--- config.mk ---
export PLATFORM = ihp-sg13g2
export DESIGN_NAME = reaction_timer_multi
export DESIGN_NICKNAME = d
export VERILOG_FILES = /design/src/rtl/reaction_timer_pkg.sv /design/src/rtl/bcd_to_sseg.sv /design/src/rtl/reaction_timer_multi.sv
export SDC_FILE = /design/constraint.sdc
export NUM_CORES = 1
export LEC_CHECK = 0
export ABC_AREA = 1
export BUFFER_PORTS_ARGS = -buffer_cell sg13g2_buf_4
export CORE_UTILIZATION = 35
export CTS_CLUSTER_DIAMETER = 120
export DETAILED_ROUTE_END_ITERATION = 6
export REMOVE_ABC_BUFFERS = 1
export SLEW_MARGIN = 10
export SYNTH_ARGS = -nofsm -noshare
export SYNTH_HDL_FRONTEND = slang
export SYNTH_SLANG_ARGS = --single-unit
export TNS_END_PERCENT = 30
--- constraint.sdc ---
create_clock -name clk -period 4.7 [get_ports clk]
set_clock_uncertainty 0.15 [all_clocks]
set_input_delay 0.94 -clock clk [delete_from_list [all_inputs] [get_ports clk]]
set_output_delay 0.94 -clock clk [all_outputs]
set_load 0.02 [all_outputs]
--- src/rtl/reaction_timer_pkg.sv ---
// rtl/reaction_timer_pkg.sv - shared types and constants for the multi-player reaction timer
package reaction_timer_pkg;

  typedef enum logic [2:0] {
    IDLE      = 3'd0,
    WAIT_RAND = 3'd1,
    TIMING    = 3'd2,
    DONE      = 3'd3,
    FAULT     = 3'd4
  } state_t;

  localparam logic [7:0]  SSEG_DASH  = 8'hBF;
  localparam logic [7:0]  SSEG_BLANK = 8'hFF;
  localparam logic [15:0] LFSR_SEED  = 16'hACE1;

  // {dp,g,f,e,d,c,b,a}, active-low, indexed by BCD digit
  localparam logic [7:0] SSEG_TABLE [10] = '{
    8'hC0, 8'hF9, 8'hA4, 8'hB0, 8'h99,
    8'h92, 8'h82, 8'hF8, 8'h80, 8'h90
  };

endpackage

--- src/rtl/bcd_to_sseg.sv ---
// rtl/bcd_to_sseg.sv - one BCD digit to active-low seven-segment pattern
module bcd_to_sseg
  import reaction_timer_pkg::*;
(
  input  logic [3:0] bcd,
  output logic [7:0] seg
);

  always_comb begin
    seg = SSEG_BLANK;
    if (bcd < 4'd10) seg = SSEG_TABLE[bcd];
  end

endmodule

--- src/rtl/reaction_timer_multi.sv ---
// rtl/reaction_timer_multi.sv - N-player reaction timer with best-time record and false-start detection
module reaction_timer_multi
  import reaction_timer_pkg::*;
#(
  parameter int CLK_HZ       = 50000000,
  parameter int N_PLAYERS    = 2,
  parameter int DIGITS       = 4,
  parameter int DELAY_MIN_MS = 1000,
  parameter int DELAY_BITS   = 11
) (
  input  logic                   clk,
  input  logic                   reset,
  input  logic                   start,
  input  logic [N_PLAYERS-1:0]   stop,
  input  logic                   see_the_record,
  output logic                   led,
  output logic [N_PLAYERS-1:0]   winner,
  output logic                   false_start,
  output logic [8*DIGITS-1:0]    sseg
);

  localparam int TICK_DIV = CLK_HZ / 1000;
  localparam int PW       = (TICK_DIV > 1) ? $clog2(TICK_DIV) : 1;
  localparam int DW       = $clog2(DELAY_MIN_MS + (1 << DELAY_BITS) + 1);
  localparam int BW       = 4 * DIGITS;
  localparam logic [BW-1:0] ALL_NINES = {DIGITS{4'h9}};

  state_t               state, state_n;
  logic                 entry;
  logic [PW-1:0]        presc;
  logic                 tick;
  logic [15:0]          lfsr;
  logic [DW-1:0]        delay_ms, delay_seed;
  logic [BW-1:0]        cur, rec, cur_inc;
  logic                 inc_carry;
  logic [N_PLAYERS-1:0] stop_act, stop_first;
  logic                 stop_any;

  assign tick       = (presc == PW'(TICK_DIV - 1));
  assign delay_seed = DW'(DELAY_MIN_MS) + DW'(lfsr[DELAY_BITS-1:0]);
  assign stop_act   = ~stop;
  assign stop_any   = |stop_act;
  // isolate lowest set bit so simultaneous presses go to the lowest index
  assign stop_first = stop_act & ((~stop_act) + N_PLAYERS'(1));

  always_comb begin
    cur_inc   = cur;
    inc_carry = 1'b1;
    for (int i = 0; i < DIGITS; i++) begin
      if (inc_carry) begin
        if (cur[4*i +: 4] == 4'd9) begin
          cur_inc[4*i +: 4] = 4'd0;
        end else begin
          cur_inc[4*i +: 4] = cur[4*i +: 4] + 4'd1;
          inc_carry         = 1'b0;
        end
      end
    end
  end

  always_comb begin
    state_n = state;
    case (state)
      IDLE:      if (!start) state_n = WAIT_RAND;
      WAIT_RAND: begin
        if (stop_any) state_n = FAULT;
        else if (tick && delay_ms <= DW'(1)) state_n = TIMING;
      end
      TIMING: begin
        if (stop_any) state_n = DONE;
        else if (tick && cur_inc == ALL_NINES) state_n = DONE;
      end
      DONE:      if (!start) state_n = WAIT_RAND;
      FAULT:     if (!start) state_n = WAIT_RAND;
      default:   state_n = IDLE;
    endcase
  end

  always_ff @(posedge clk) begin
    if (reset) begin
      state    <= IDLE;
      entry    <= 1'b0;
      presc    <= '0;
      lfsr     <= LFSR_SEED;
      delay_ms <= '0;
      cur      <= '0;
      rec      <= ALL_NINES;
      winner   <= '0;
    end else begin
      state <= state_n;
      entry <= (state_n != state);
      lfsr  <= {lfsr[14:0], lfsr[15] ^ lfsr[13] ^ lfsr[12] ^ lfsr[10]};
      if (state_n != state || tick) presc <= '0;
      else                          presc <= presc + PW'(1);

      case (state)
        IDLE, DONE, FAULT: begin
          if (state_n == WAIT_RAND) begin
            delay_ms <= delay_seed;
            cur      <= '0;
            winner   <= '0;
          end
        end
        WAIT_RAND: if (tick && delay_ms != '0) delay_ms <= delay_ms - DW'(1);
        TIMING: begin
          if (stop_any)  winner <= stop_first;
          else if (tick) cur    <= cur_inc;
        end
        default: ;
      endcase

      // packed BCD orders like binary, so a plain compare is MSD-first
      if (state == DONE && entry && winner != '0 && cur < rec) rec <= cur;
    end
  end

  assign led         = (state == TIMING);
  assign false_start = (state == FAULT);

  genvar g;
  for (g = 0; g < DIGITS; g++) begin : g_digit
    logic [3:0] bcd;
    logic [7:0] seg;
    assign bcd = see_the_record ? rec[4*g +: 4] : cur[4*g +: 4];
    bcd_to_sseg u_dec (.bcd(bcd), .seg(seg));
    assign sseg[8*g +: 8] = (!see_the_record && state == FAULT) ? SSEG_DASH : seg;
  end

endmodule

==> results of run 1 <==
-- Yosys cell counts --
library cell  number  area (um^2)
inv_1             71          386
buf_4              2         29.0
buf_2              2         18.1
nand3b_1           8          102
nand3_1           77          699
buf_1             27          196
nand2b_1          16          145
buf_8              1         23.6
nor3_1            14          127
a22oi_1           11          119
tiehi              1         7.26
dfrbpq_1          82         4020
nand2_1          173         1260
nand2_2            7         76.2
inv_4              1         10.9
xor2_1             4         58.1
o21ai_1           22          200
nor2_1           133          965
or2_1              1         9.07
and2_1             1         9.07
xnor2_1           23          334
a21o_1             4         50.8
nor4_1             1         10.9
nor2b_1           27          245
a21oi_1           48          435
nor2_2             4         43.5
nand4_1            4         43.5
nor3_2             1         16.3
or4_1              1         14.5
-- metal layers --
| metal | wire, um | GRT usage, % | share of wire, % | up-vias |
|---|---|---|---|---|
| Metal1 | - | - | - | 2709 |
| Metal2 | 8510 | 13.5 | 51 | 2123 |
| Metal3 | 8100 | 10.1 | 48 | 56 |
| Metal4 | 230 | 0 | 1.4 | 0 |
| Metal5 | 0 | 0 | 0 | - |
-- state kept, by name (all words and copies together) (netlist names) --
register and count:
entry 1, lfsr 16, rec 16, state 3, winner 2, cur 16, presc 16, delay_ms 12
-- cell families (layout without fill, tap and decap cells) --
kind of cell              after synthesis  after routing  share of synthesized area [%]
AOI/OAI and AO/OA                      85             85                           8.35
DFF                                    82             82                           41.6
other                                   1             86                         0.0752
xor gates and xnor gates               27             27                           4.06
buffers and inverters                 104            171                           6.88
and+or+nand+nor                       468            468                           39.0
-- critical path, delay by kind of cell --
family	cells	cell delay, ns
buffers and inverters	6	0.71
AO/OA/AOI/OAI	2	0.24
AND/OR/NAND/NOR	5	0.53
-- worst paths after layout --
path / cells past startpoint / to / slack (ns) / start
min reg2reg: 1 / lfsr[12]$_SDFF_PP0_ / 0.11 / lfsr[11]$_SDFF_PP1_
min: 1 / lfsr[12]$_SDFF_PP0_ / 0.11 / lfsr[11]$_SDFF_PP1_
max: 13 / sseg[19] / 1.18 / see_the_record
max reg2reg: 17 / delay_ms[10]$_SDFFE_PP0P_ / 2.19 / cur[7]$_SDFFE_PP0P_
-- power breakdown --
part	total, mW	switching, mW	internal [mW]
clock	0.757	0.238	0.518
combinational	0.148	0.0911	0.0573
sequential	0.970	0.0117	0.959
total	1.88	0.341	1.53
-- stage by stage --
step / instances / hold slack, ns
2_1_floorplan: 820 / 0.0932
3_3_place_gp: 888 / 0.104
3_5_place_dp: 888 / 0.102
4_1_cts: 919 / 0.112
5_1_grt: 919 / 0.114
6_report: 919 / 0.109
-- cell type report --
| cell class | count | area, um^2 | area share, % |
|---|---|---|---|
| multi-input cells | 580 | 4960 | 42.8 |
| flip-flops and latches | 82 | 4020 | 34.7 |
| repair buffers | 68 | 762 | 6.58 |
| tie cells | 86 | 624 | 5.39 |
| clock buffers | 17 | 749 | 6.47 |
| inverters | 72 | 397 | 3.43 |
| clock inverters | 14 | 76.2 | 0.658 |
==> results.md, run 1 <==
- Fillers: 1734
- DR WL/cell: 18.3 um
- CTS Buffer Depth: 2
- DIE AREA: 0.0404 mm^2
- Tot Pwr: 1.88 mW
- Max IR drop VDD: 2.62 mV
- Share of layout cells above drive strength 1: 7.29%
- Cells after synthesis: 767
- Slew at the pin closest to its max-slew limit: 0.498 ns
- Initial antenna violation count: 0
- Critical path cell sequence: buf_4 -> buf_1 -> buf_1 -> buf_1 -> nor2_1 -> nor2b_1 -> inv_1 -> nor2_1 -> nor2_1 -> nor2_1 -> o21ai_1 -> a21o_1 -> buf_4
- Initial core utilization: 35.8%
- Register area share after synthesis: 41.6%
- Vias in the first global route: 4980
- RSZ-0062 raised after global routing: false
- Mapped Area: 0.00965 mm^2
- Drt initial violations: 173
- Via density: 5.32
- Synth warnings: 1
- Max-slew violations: 0
- Residual DRC: 0
- Mapped Avg Cell Area: 12.6 um^2
- Tapcell Cnt: 0
- Hold WC Path Type: flop to flop
- Max-cap violations: 0
- Period minus WS final: 3.52 ns
- Largest net degree at the start of global routing: 17
- IO Count: 42
- Antenna diodes: 0
- Leakage power: 1000 nW
- Placer Congestion: 0.461
- #FFs+latches synth: 82
- Netlist cell types: 29
- TritonCTS Buffers: 17
- Most frequent CP cell: nor2_1
- Area Overhead vs Synth: 20.1%
- Die Ht: 201 um
- Worst path max stage delay: 0.17 ns
- Design Area, Final: 0.0116 mm^2
- Worst skew pair latency: 0.30 ns
- Highest Clock Rate: 0.284 GHz
- Crit Path Class: input pin to output pin
- Nets@finish: 913
- Max-fanout violation count: 1
- Final period utilization: 75.0%
- Most common cell after layout, fill and taps aside: nand2_1
- Clock transition at path regs: 0.03 ns
- Pre-CTS WS: 1.17 ns
- Slew headroom: 80.1%
- Violated checks: fanout limit
- CTS resizes: 0
- Core area: 0.0269 mm^2
- Clock sink count: 82
- Commonest cells after routing, fill and taps aside: nand2_1 (173), nor2_1 (133), tiehi (86)
- Setup_tns: 0 ns
- WP data required: 3.61 ns
- Die X: 201 um
- Number of vias in the routed layout: 4888
- Arrival @ worst endpoint: 2.43 ns
- Critical-path cell with the highest stage delay: buf_1
- Row Count: 43
- Setup crit start kind: input pin
- CP Max Fanout: 8
- Worst Setup Slack, final: 1.18 ns
- TritonRoute pass-1 iters: 4
- HPWL Detailed: 13.3 mm
- # port buffers: 37
- CP endpoint kind: output pin
- Master cell of the clock root buffer: buf_8
- Placed Area: 0.0108 mm^2
- Layout Utilization: 43.0%
- Final Hold Vio Count: 0
- Routed Antenna Nets: 0
- GR Util All Layers: 5.82%
- Postcts setup bufs: 0
- Status: finished with violations
- GRT overflow: 0
- PwrDens: 162 mW/mm^2
- Hold bufs inserted after CTS: 0
- # setup viols final: 0
- Wirelength, routed: 16.8 mm
- Htree depth: 4
- Global-route wire length before repair: 28.0 mm
- CTS tree: built
Note: power is estimated with default switching activity, not from simulation.
==> inputs of run 2 (changes only) <==
- clock period: 4.7 -> 3.1 ns (I/O delays scaled with it)
==> run 2 against run 1 <==
Effect of this change: the run still ends with fanout limit unresolved; sequential cell count unchanged; die area did not move; wire length increased by 0.42%; setup slack got worse by 0.69 ns; sequential power grew 52%; register-to-register slack worse by 1.5 ns; utilization up 0.081 points; clock-buffer cell count stayed put; non-clock buffer count increased by 3; final cell count increased by 0.33%; largest cell class unchanged; largest power group unchanged.
==> results.md, run 2 (same netlist as run 1, synthesis figures left out) <==
- Status: finished with violations (unchanged)
- Violated checks: fanout limit (unchanged)
- Htree depth: 4 (unchanged)
- # setup viols final: 0 (unchanged)
- Drt initial violations: 147 (was 173)
- Largest net degree at the start of global routing: 17 (unchanged)
- Commonest cells after routing, fill and taps aside: nand2_1 (173), nor2_1 (133), tiehi (86) (unchanged)
- Max-cap violations: 0 (unchanged)
- Uppermost layer routed: Metal4 (unchanged)
- Die X: 201 um (unchanged)
- Hold Path Sink: lfsr[12]$_SDFF_PP0_ (unchanged)
- Wirelength, routed: 16.9 mm (was 16.8 mm)
- GR Util All Layers: 5.91% (was 5.82%)
- Critical-path cell with the highest stage delay: nor2_1 (was buf_1)
- Postcts setup bufs: 0 (unchanged)
- Crit Path Class: input pin to output pin (unchanged)
- Final Hold Vio Count: 0 (unchanged)
- Vias in the first global route: 5062 (was 4980)
- Worst Setup SP: see_the_record (unchanged)
- Share of layout cells above drive strength 1: 7.27% (was 7.29%)
- Initial core utilization: 35.8% (unchanged)
- Metal2 WL: 8.72 mm (was 8.51 mm)
- Hold Path Depth: 1 (unchanged)
- Area Overhead vs Synth: 20.3% (was 20.1%)
- Critical path cell sequence: buf_4 -> buf_1 -> buf_1 -> nor2_1 -> nor2b_1 -> inv_1 -> nor2_1 -> nor2_1 -> nor2_1 -> o21ai_1 -> a21o_1 -> buf_4 (was buf_4 -> buf_1 -> buf_1 -> buf_1 -> nor2_1 -> nor2b_1 -> inv_1 -> nor2_1 -> nor2_1 -> nor2_1 -> o21ai_1 -> a21o_1 -> buf_4)
- Setup_tns: 0 ns (unchanged)
- RR Startpoint: cur[2]$_SDFFE_PP0P_ (was cur[7]$_SDFFE_PP0P_)
- Placer Congestion: 0.462 (was 0.461)
- DR WL/cell: 18.3 um (about the same)
- HPWL Detailed: 13.4 mm (was 13.3 mm)
- Most common cell after layout, fill and taps aside: nand2_1 (unchanged)
- GRT overflow: 0 (unchanged)
- Metal3 Wirelength: 8.07 mm (was 8.10 mm)
- R2r worst-path depth: 17 (unchanged)
- Metal4 WL: 130 um (was 230 um)
- Setup crit start kind: input pin (unchanged)
- Tapcell Cnt: 0 (unchanged)
- Global-route wire length before repair: 28.4 mm (was 28.0 mm)
- R2R Path End: delay_ms[8]$_SDFFE_PP0P_ (was delay_ms[10]$_SDFFE_PP0P_)
- Arrival @ worst endpoint: 1.84 ns (was 2.43 ns)
- Via density: 5.28 (was 5.32)
- TritonCTS Buffers: 17 (unchanged)
- Core area: 0.0269 mm^2 (unchanged)
- CTS tree: built (unchanged)
- Worst path max stage delay: 0.16 ns (was 0.17 ns)
- DIE AREA: 0.0404 mm^2 (unchanged)
- Hold WC Path Type: flop to flop (unchanged)
- Max-slew violations: 0 (unchanged)
- Final period utilization: 84.2%
- PwrDens: 245 mW/mm^2 (was 162 mW/mm^2)
- WP data required: 2.33 ns (was 3.61 ns)
- Period minus WS final: 2.61 ns
- Antenna diodes: 0 (unchanged)
- # port buffers: 37 (unchanged)
- Row Count: 43 (unchanged)
- Leakage power: 1010 nW (was 1000 nW)
- Fillers: 1698 (was 1734)
- Layout Utilization: 43.1% (was 43.0%)
- Most frequent CP cell: nor2_1 (unchanged)
- Initial antenna violation count: 0 (unchanged)
- Hold wc startpoint: lfsr[11]$_SDFF_PP1_ (unchanged)
- Slew headroom: 83.5% (was 80.1%)
- Number of vias in the routed layout: 4869 (was 4888)
- Residual DRC: 0 (unchanged)
- CP Max Fanout: 7 (was 8)
- IO Count: 42 (unchanged)
- Slew at the pin closest to its max-slew limit: 0.415 ns (was 0.498 ns)
- Routed Antenna Nets: 0 (unchanged)
- Master cell of the clock root buffer: buf_8 (unchanged)
- Hold bufs inserted after CTS: 0 (unchanged)
- RSZ-0062 raised after global routing: false (unchanged)
- CP endpoint kind: output pin (unchanged)
- Highest Clock Rate: 0.383 GHz
- Nets@finish: 916 (was 913)
- CTS resizes: 0 (unchanged)
- TritonRoute pass-1 iters: 4 (unchanged)
- Die Ht: 201 um (unchanged)
- Clock sink count: 82 (unchanged)
- Clock transition at path regs: 0.03 ns (about the same)
- Worst skew pair latency: 0.29 ns (was 0.30 ns)
- Flop-to-flop setup slack: 0.73 ns (was 2.19 ns)
- Max IR drop VDD: 5.93 mV (was 2.62 mV)
- Max-fanout violation count: 1 (unchanged)
- CTS Buffer Depth: 2 (unchanged)
==> run 2: per-layer routing <==
| layer | vias up | track usage [%] |
|---|---|---|
| Metal5 | - | 0 |
| Metal4 | 0 | 0 |
| Metal3 | 41 | 10.4 |
| Metal2 | 2115 | 13.5 |
| Metal1 | 2713 | - |
==> run 2: stage by stage <==
step	hold slack [ns]	cell area [um^2]	power [mW]	instances	setup slack, ns
final	0.108	11600	2.84	922	0.489
after global routing	0.127	11600	2.94	922	0.323
after CTS	0.111	11600	2.87	922	0.473
after detailed placement	0.102	10800	1.71	891	0.472
after global placement	0.102	10800	1.71	891	0.526
after floorplan	0.0932	10000	1.62	820	0.830
==> run 2: worst max-delay path, delay by kind of cell <==
kind / cells / cell delay [ns]
AO/OA/AOI/OAI: 2 / 0.24
buffers and inverters: 5 / 0.50
AND/OR/NAND/NOR: 5 / 0.49
==> run 2: final cells by class <==
cell class	instances	area, um^2	area share, %
clock buffer	17	749	6.46
clock inverter	14	76.2	0.657
inverter	72	397	3.42
multi-input combinational	580	4960	42.7
sequential	82	4020	34.6
tie	86	624	5.38
timing repair buffer	71	784	6.75
==> run 2: power by group <==
part | switching, mW | total [mW] | internal [mW]
logic | 0.138 | 0.225 | 0.0876
registers | 0.0180 | 1.47 | 1.45
clock network | 0.361 | 1.15 | 0.785
total | 0.517 | 2.84 | 2.33
==> run 2: worst max-delay path by stage <==
stage                     slack, ns       end  depth (start not counted)
after floorplan                0.83  sseg[11]                          8
after global placement         0.53  sseg[19]                         12
after detailed placement       0.47  sseg[19]                         12
after CTS                      0.47  sseg[19]                         12
after global routing           0.32  sseg[19]                         12
final                          0.49  sseg[19]                         12
==> inputs of run 3 (changes only) <==
- ABC_AREA: 1 -> 0
- clock period: 3.1 -> 2.5 ns (I/O delays scaled with it)
==> run 3 against run 2 <==
Effect of this change: the flow still finishes with violations (fanout limit); power increased by 23%; final area is 8.7% higher; first-iteration DRC count increased by 73%; non-clock buffer count up 33; hold slack lost 0.0013 ns; clock-buffer cell count unchanged; global-route usage up 0.24 points; clock power increased by 24%; final cell count up 2.1%; critical path depth shrank 2; critical path type unchanged; largest power group unchanged; highest routed layer unchanged.
==> results.md, run 3 <==
- Area share of the largest cell type after synthesis: 36.4% (was 41.6%)
- Die X: 213 um (was 201 um)
- Vias in the first global route: 5508 (was 5062)
- DIE AREA: 0.0452 mm^2 (was 0.0404 mm^2)
- Clock transition at path regs: 0.03 ns (about the same)
- Synth warnings: 1 (unchanged)
- Nets@finish: 935 (was 916)
- Metal3 Wirelength: 9.30 mm (was 8.07 mm)
- Max-fanout violation count: 1 (unchanged)
- Tot Pwr: 3.50 mW (was 2.84 mW)
- Most common cell after layout, fill and taps aside: tiehi (was nand2_1)
- PwrDens: 277 mW/mm^2 (was 245 mW/mm^2)
- # setup viols final: 0 (unchanged)
- Leakage power: 1180 nW (was 1010 nW)
- Die Ht: 213 um (was 201 um)
- DR WL/cell: 21.7 um (was 18.3 um)
- Status: finished with violations (unchanged)
- Global-route wire length before repair: 33.4 mm (was 28.4 mm)
- Netlist cell types: 41 (was 29)
- Antenna diodes: 0 (unchanged)
- Commonest cells after routing, fill and taps aside: tiehi (86), o21ai_1 (85), dfrbpq_1 (82) (was nand2_1 (173), nor2_1 (133), tiehi (86))
- CP Max Fanout: 8 (was 7)
- Postcts setup bufs: 0 (unchanged)
- Violated checks: fanout limit (unchanged)
- Wirelength, routed: 20.4 mm (was 16.9 mm)
- CTS resizes: 0 (unchanged)
- Drt initial violations: 254 (was 147)
- GRT overflow: 0 (unchanged)
- WP data required: 1.85 ns (was 2.33 ns)
- Max-cap violations: 0 (unchanged)
- Uppermost layer routed: Metal4 (unchanged)
- Max-slew violations: 0 (unchanged)
- Max IR drop VDD: 7.60 mV (was 5.93 mV)
- Setup crit start kind: input pin (unchanged)
- Htree depth: 4 (unchanged)
- Residual DRC: 0 (unchanged)
- RSZ-0062 raised after global routing: false (unchanged)
- Number of vias in the routed layout: 5564 (was 4869)
- Hold bufs inserted after CTS: 0 (unchanged)
- Clock sink count: 82 (unchanged)
- Hold WC Path Type: flop to flop (unchanged)
- Initial core utilization: 35.8% (about the same)
- Most frequent cell after synthesis: o21ai_1 (was nand2_1)
- Final period utilization: 89.5%
- Largest net degree at the start of global routing: 17 (unchanged)
- CTS Buffer Depth: 2 (unchanged)
- CP endpoint kind: output pin (unchanged)
- Fillers: 2003 (was 1698)
- Mapped Area: 0.0110 mm^2 (was 0.00965 mm^2)
- Final Hold Vio Count: 0 (unchanged)
- Slew headroom: 84.2% (was 83.5%)
- Register area share after synthesis: 36.4% (was 41.6%)
- TritonCTS Buffers: 17 (unchanged)
- Slew at the pin closest to its max-slew limit: 0.395 ns (was 0.415 ns)
- Tapcell Cnt: 0 (unchanged)
- Highest Clock Rate: 0.447 GHz
- Arrival @ worst endpoint: 1.59 ns (was 1.84 ns)
- Initial antenna violation count: 0 (unchanged)
- Cells after synthesis: 803 (was 767)
- IO Count: 42 (unchanged)
- CTS tree: built (unchanged)
- Mapped Avg Cell Area: 13.7 um^2 (was 12.6 um^2)
- HPWL Detailed: 15.8 mm (was 13.4 mm)
- Routed Antenna Nets: 0 (unchanged)
- Metal2 WL: 10.4 mm (was 8.72 mm)
- Via density: 5.91 (was 5.28)
- TritonRoute pass-1 iters: 4 (unchanged)
- Period minus WS final: 2.24 ns
- Area Overhead vs Synth: 14.3% (was 20.3%)
- Crit Path Class: input pin to output pin (unchanged)
- #FFs+latches synth: 82 (unchanged)
- Synth top area cells: dfrbpq_1 (36%), o21ai_1 (7.0%), a21oi_1 (5.4%) (was dfrbpq_1 (42%), nand2_1 (13%), nor2_1 (10%))
- Placer Congestion: 0.462 (about the same)
- Synth cell count leaders: o21ai_1 (85), dfrbpq_1 (82), nand2_1 (68), nor2_1 (68), a21oi_1 (66) (was nand2_1 (173), nor2_1 (133), dfrbpq_1 (82))
- Master cell of the clock root buffer: buf_8 (unchanged)
- Row Count: 46 (was 43)
- Worst skew pair latency: 0.30 ns (was 0.29 ns)
- Share of layout cells above drive strength 1: 9.14% (was 7.27%)
- # port buffers: 37 (unchanged)
- Commonest register cell after synthesis: dfrbpq_1 (unchanged)
- GR Util All Layers: 6.14% (was 5.91%)
- Yosys top cell by area: dfrbpq_1 (unchanged)
- Setup_tns: 0 ns (unchanged)
- Core area: 0.0308 mm^2 (was 0.0269 mm^2)
- Metal4 WL: 669 um (was 130 um)
run 3: through the flow:
step / setup WS, ns / cells / hold slack [ns] / utilization, % / instance area [um^2]
floorplan: 0.210 / 806 / 0.0932 / - / 10800
global placement: 0.292 / 910 / 0.0989 / 38.3 / 11800
detailed placement: 0.244 / 910 / 0.0992 / 38.3 / 11800
CTS: 0.244 / 941 / 0.107 / 41.0 / 12600
global route: 0.117 / 941 / 0.118 / 41.0 / 12600
finish: 0.263 / 941 / 0.107 / 41.0 / 12600
run 3: final timing paths:
| kind | start | endpoint | slack [ns] | depth (start not counted) |
|---|---|---|---|---|
| max | see_the_record | sseg[3] | 0.26 | 10 |
| min | lfsr[11]$_SDFF_PP1_ | lfsr[12]$_SDFF_PP0_ | 0.11 | 1 |
| max reg2reg | cur[7]$_SDFFE_PP0P_ | presc[7]$_SDFF_PP0_ | 0.46 | 8 |
| min reg2reg | lfsr[11]$_SDFF_PP1_ | lfsr[12]$_SDFF_PP0_ | 0.11 | 1 |
run 3: worst max-delay path: stages:
cell and delay [ns]:
buf_4 0.10, buf_2 0.13, buf_1 0.11, buf_1 0.11, a21oi_1 0.15, nor2_1 0.12, nand2b_1 0.10, a21o_1 0.12
nand3_1 0.04, buf_4 0.10
run 3: logic make-up after synthesis:
kind of cell,Yosys count,share of synthesized area (%)
simple gates,363,29.7
compound gates,204,18.6
mux,10,1.68
buf+inv,115,9.86
flops,82,36.4
xor+xnor,28,3.68
other cells,1,0.0658
run 3: metal layers:
metal	vias to the layer above	track usage (%)
Metal3	109	10.3
Metal1	2993	-
Metal4	0	0.0489
Metal2	2462	14.7
Metal5	-	0
run 3: power breakdown:
group | internal (mW) | switching, mW | total [mW]
Sequential | 1.79 | 0.0215 | 1.82
Combinational | 0.102 | 0.150 | 0.252
Clock | 0.974 | 0.458 | 1.43
Total | 2.87 | 0.630 | 3.50
run 3: area by class of cell:
cell class | instances | area [um^2] | area share [%]
Clock buffer | 17 | 749 | 5.94
Clock inverter | 14 | 76.2 | 0.604
Inverter | 33 | 191 | 1.51
Multi-Input combinational cell | 605 | 5920 | 47.0
Sequential cell | 82 | 4020 | 31.8
Tie cell | 86 | 624 | 4.95
Timing Repair Buffer | 104 | 1040 | 8.21
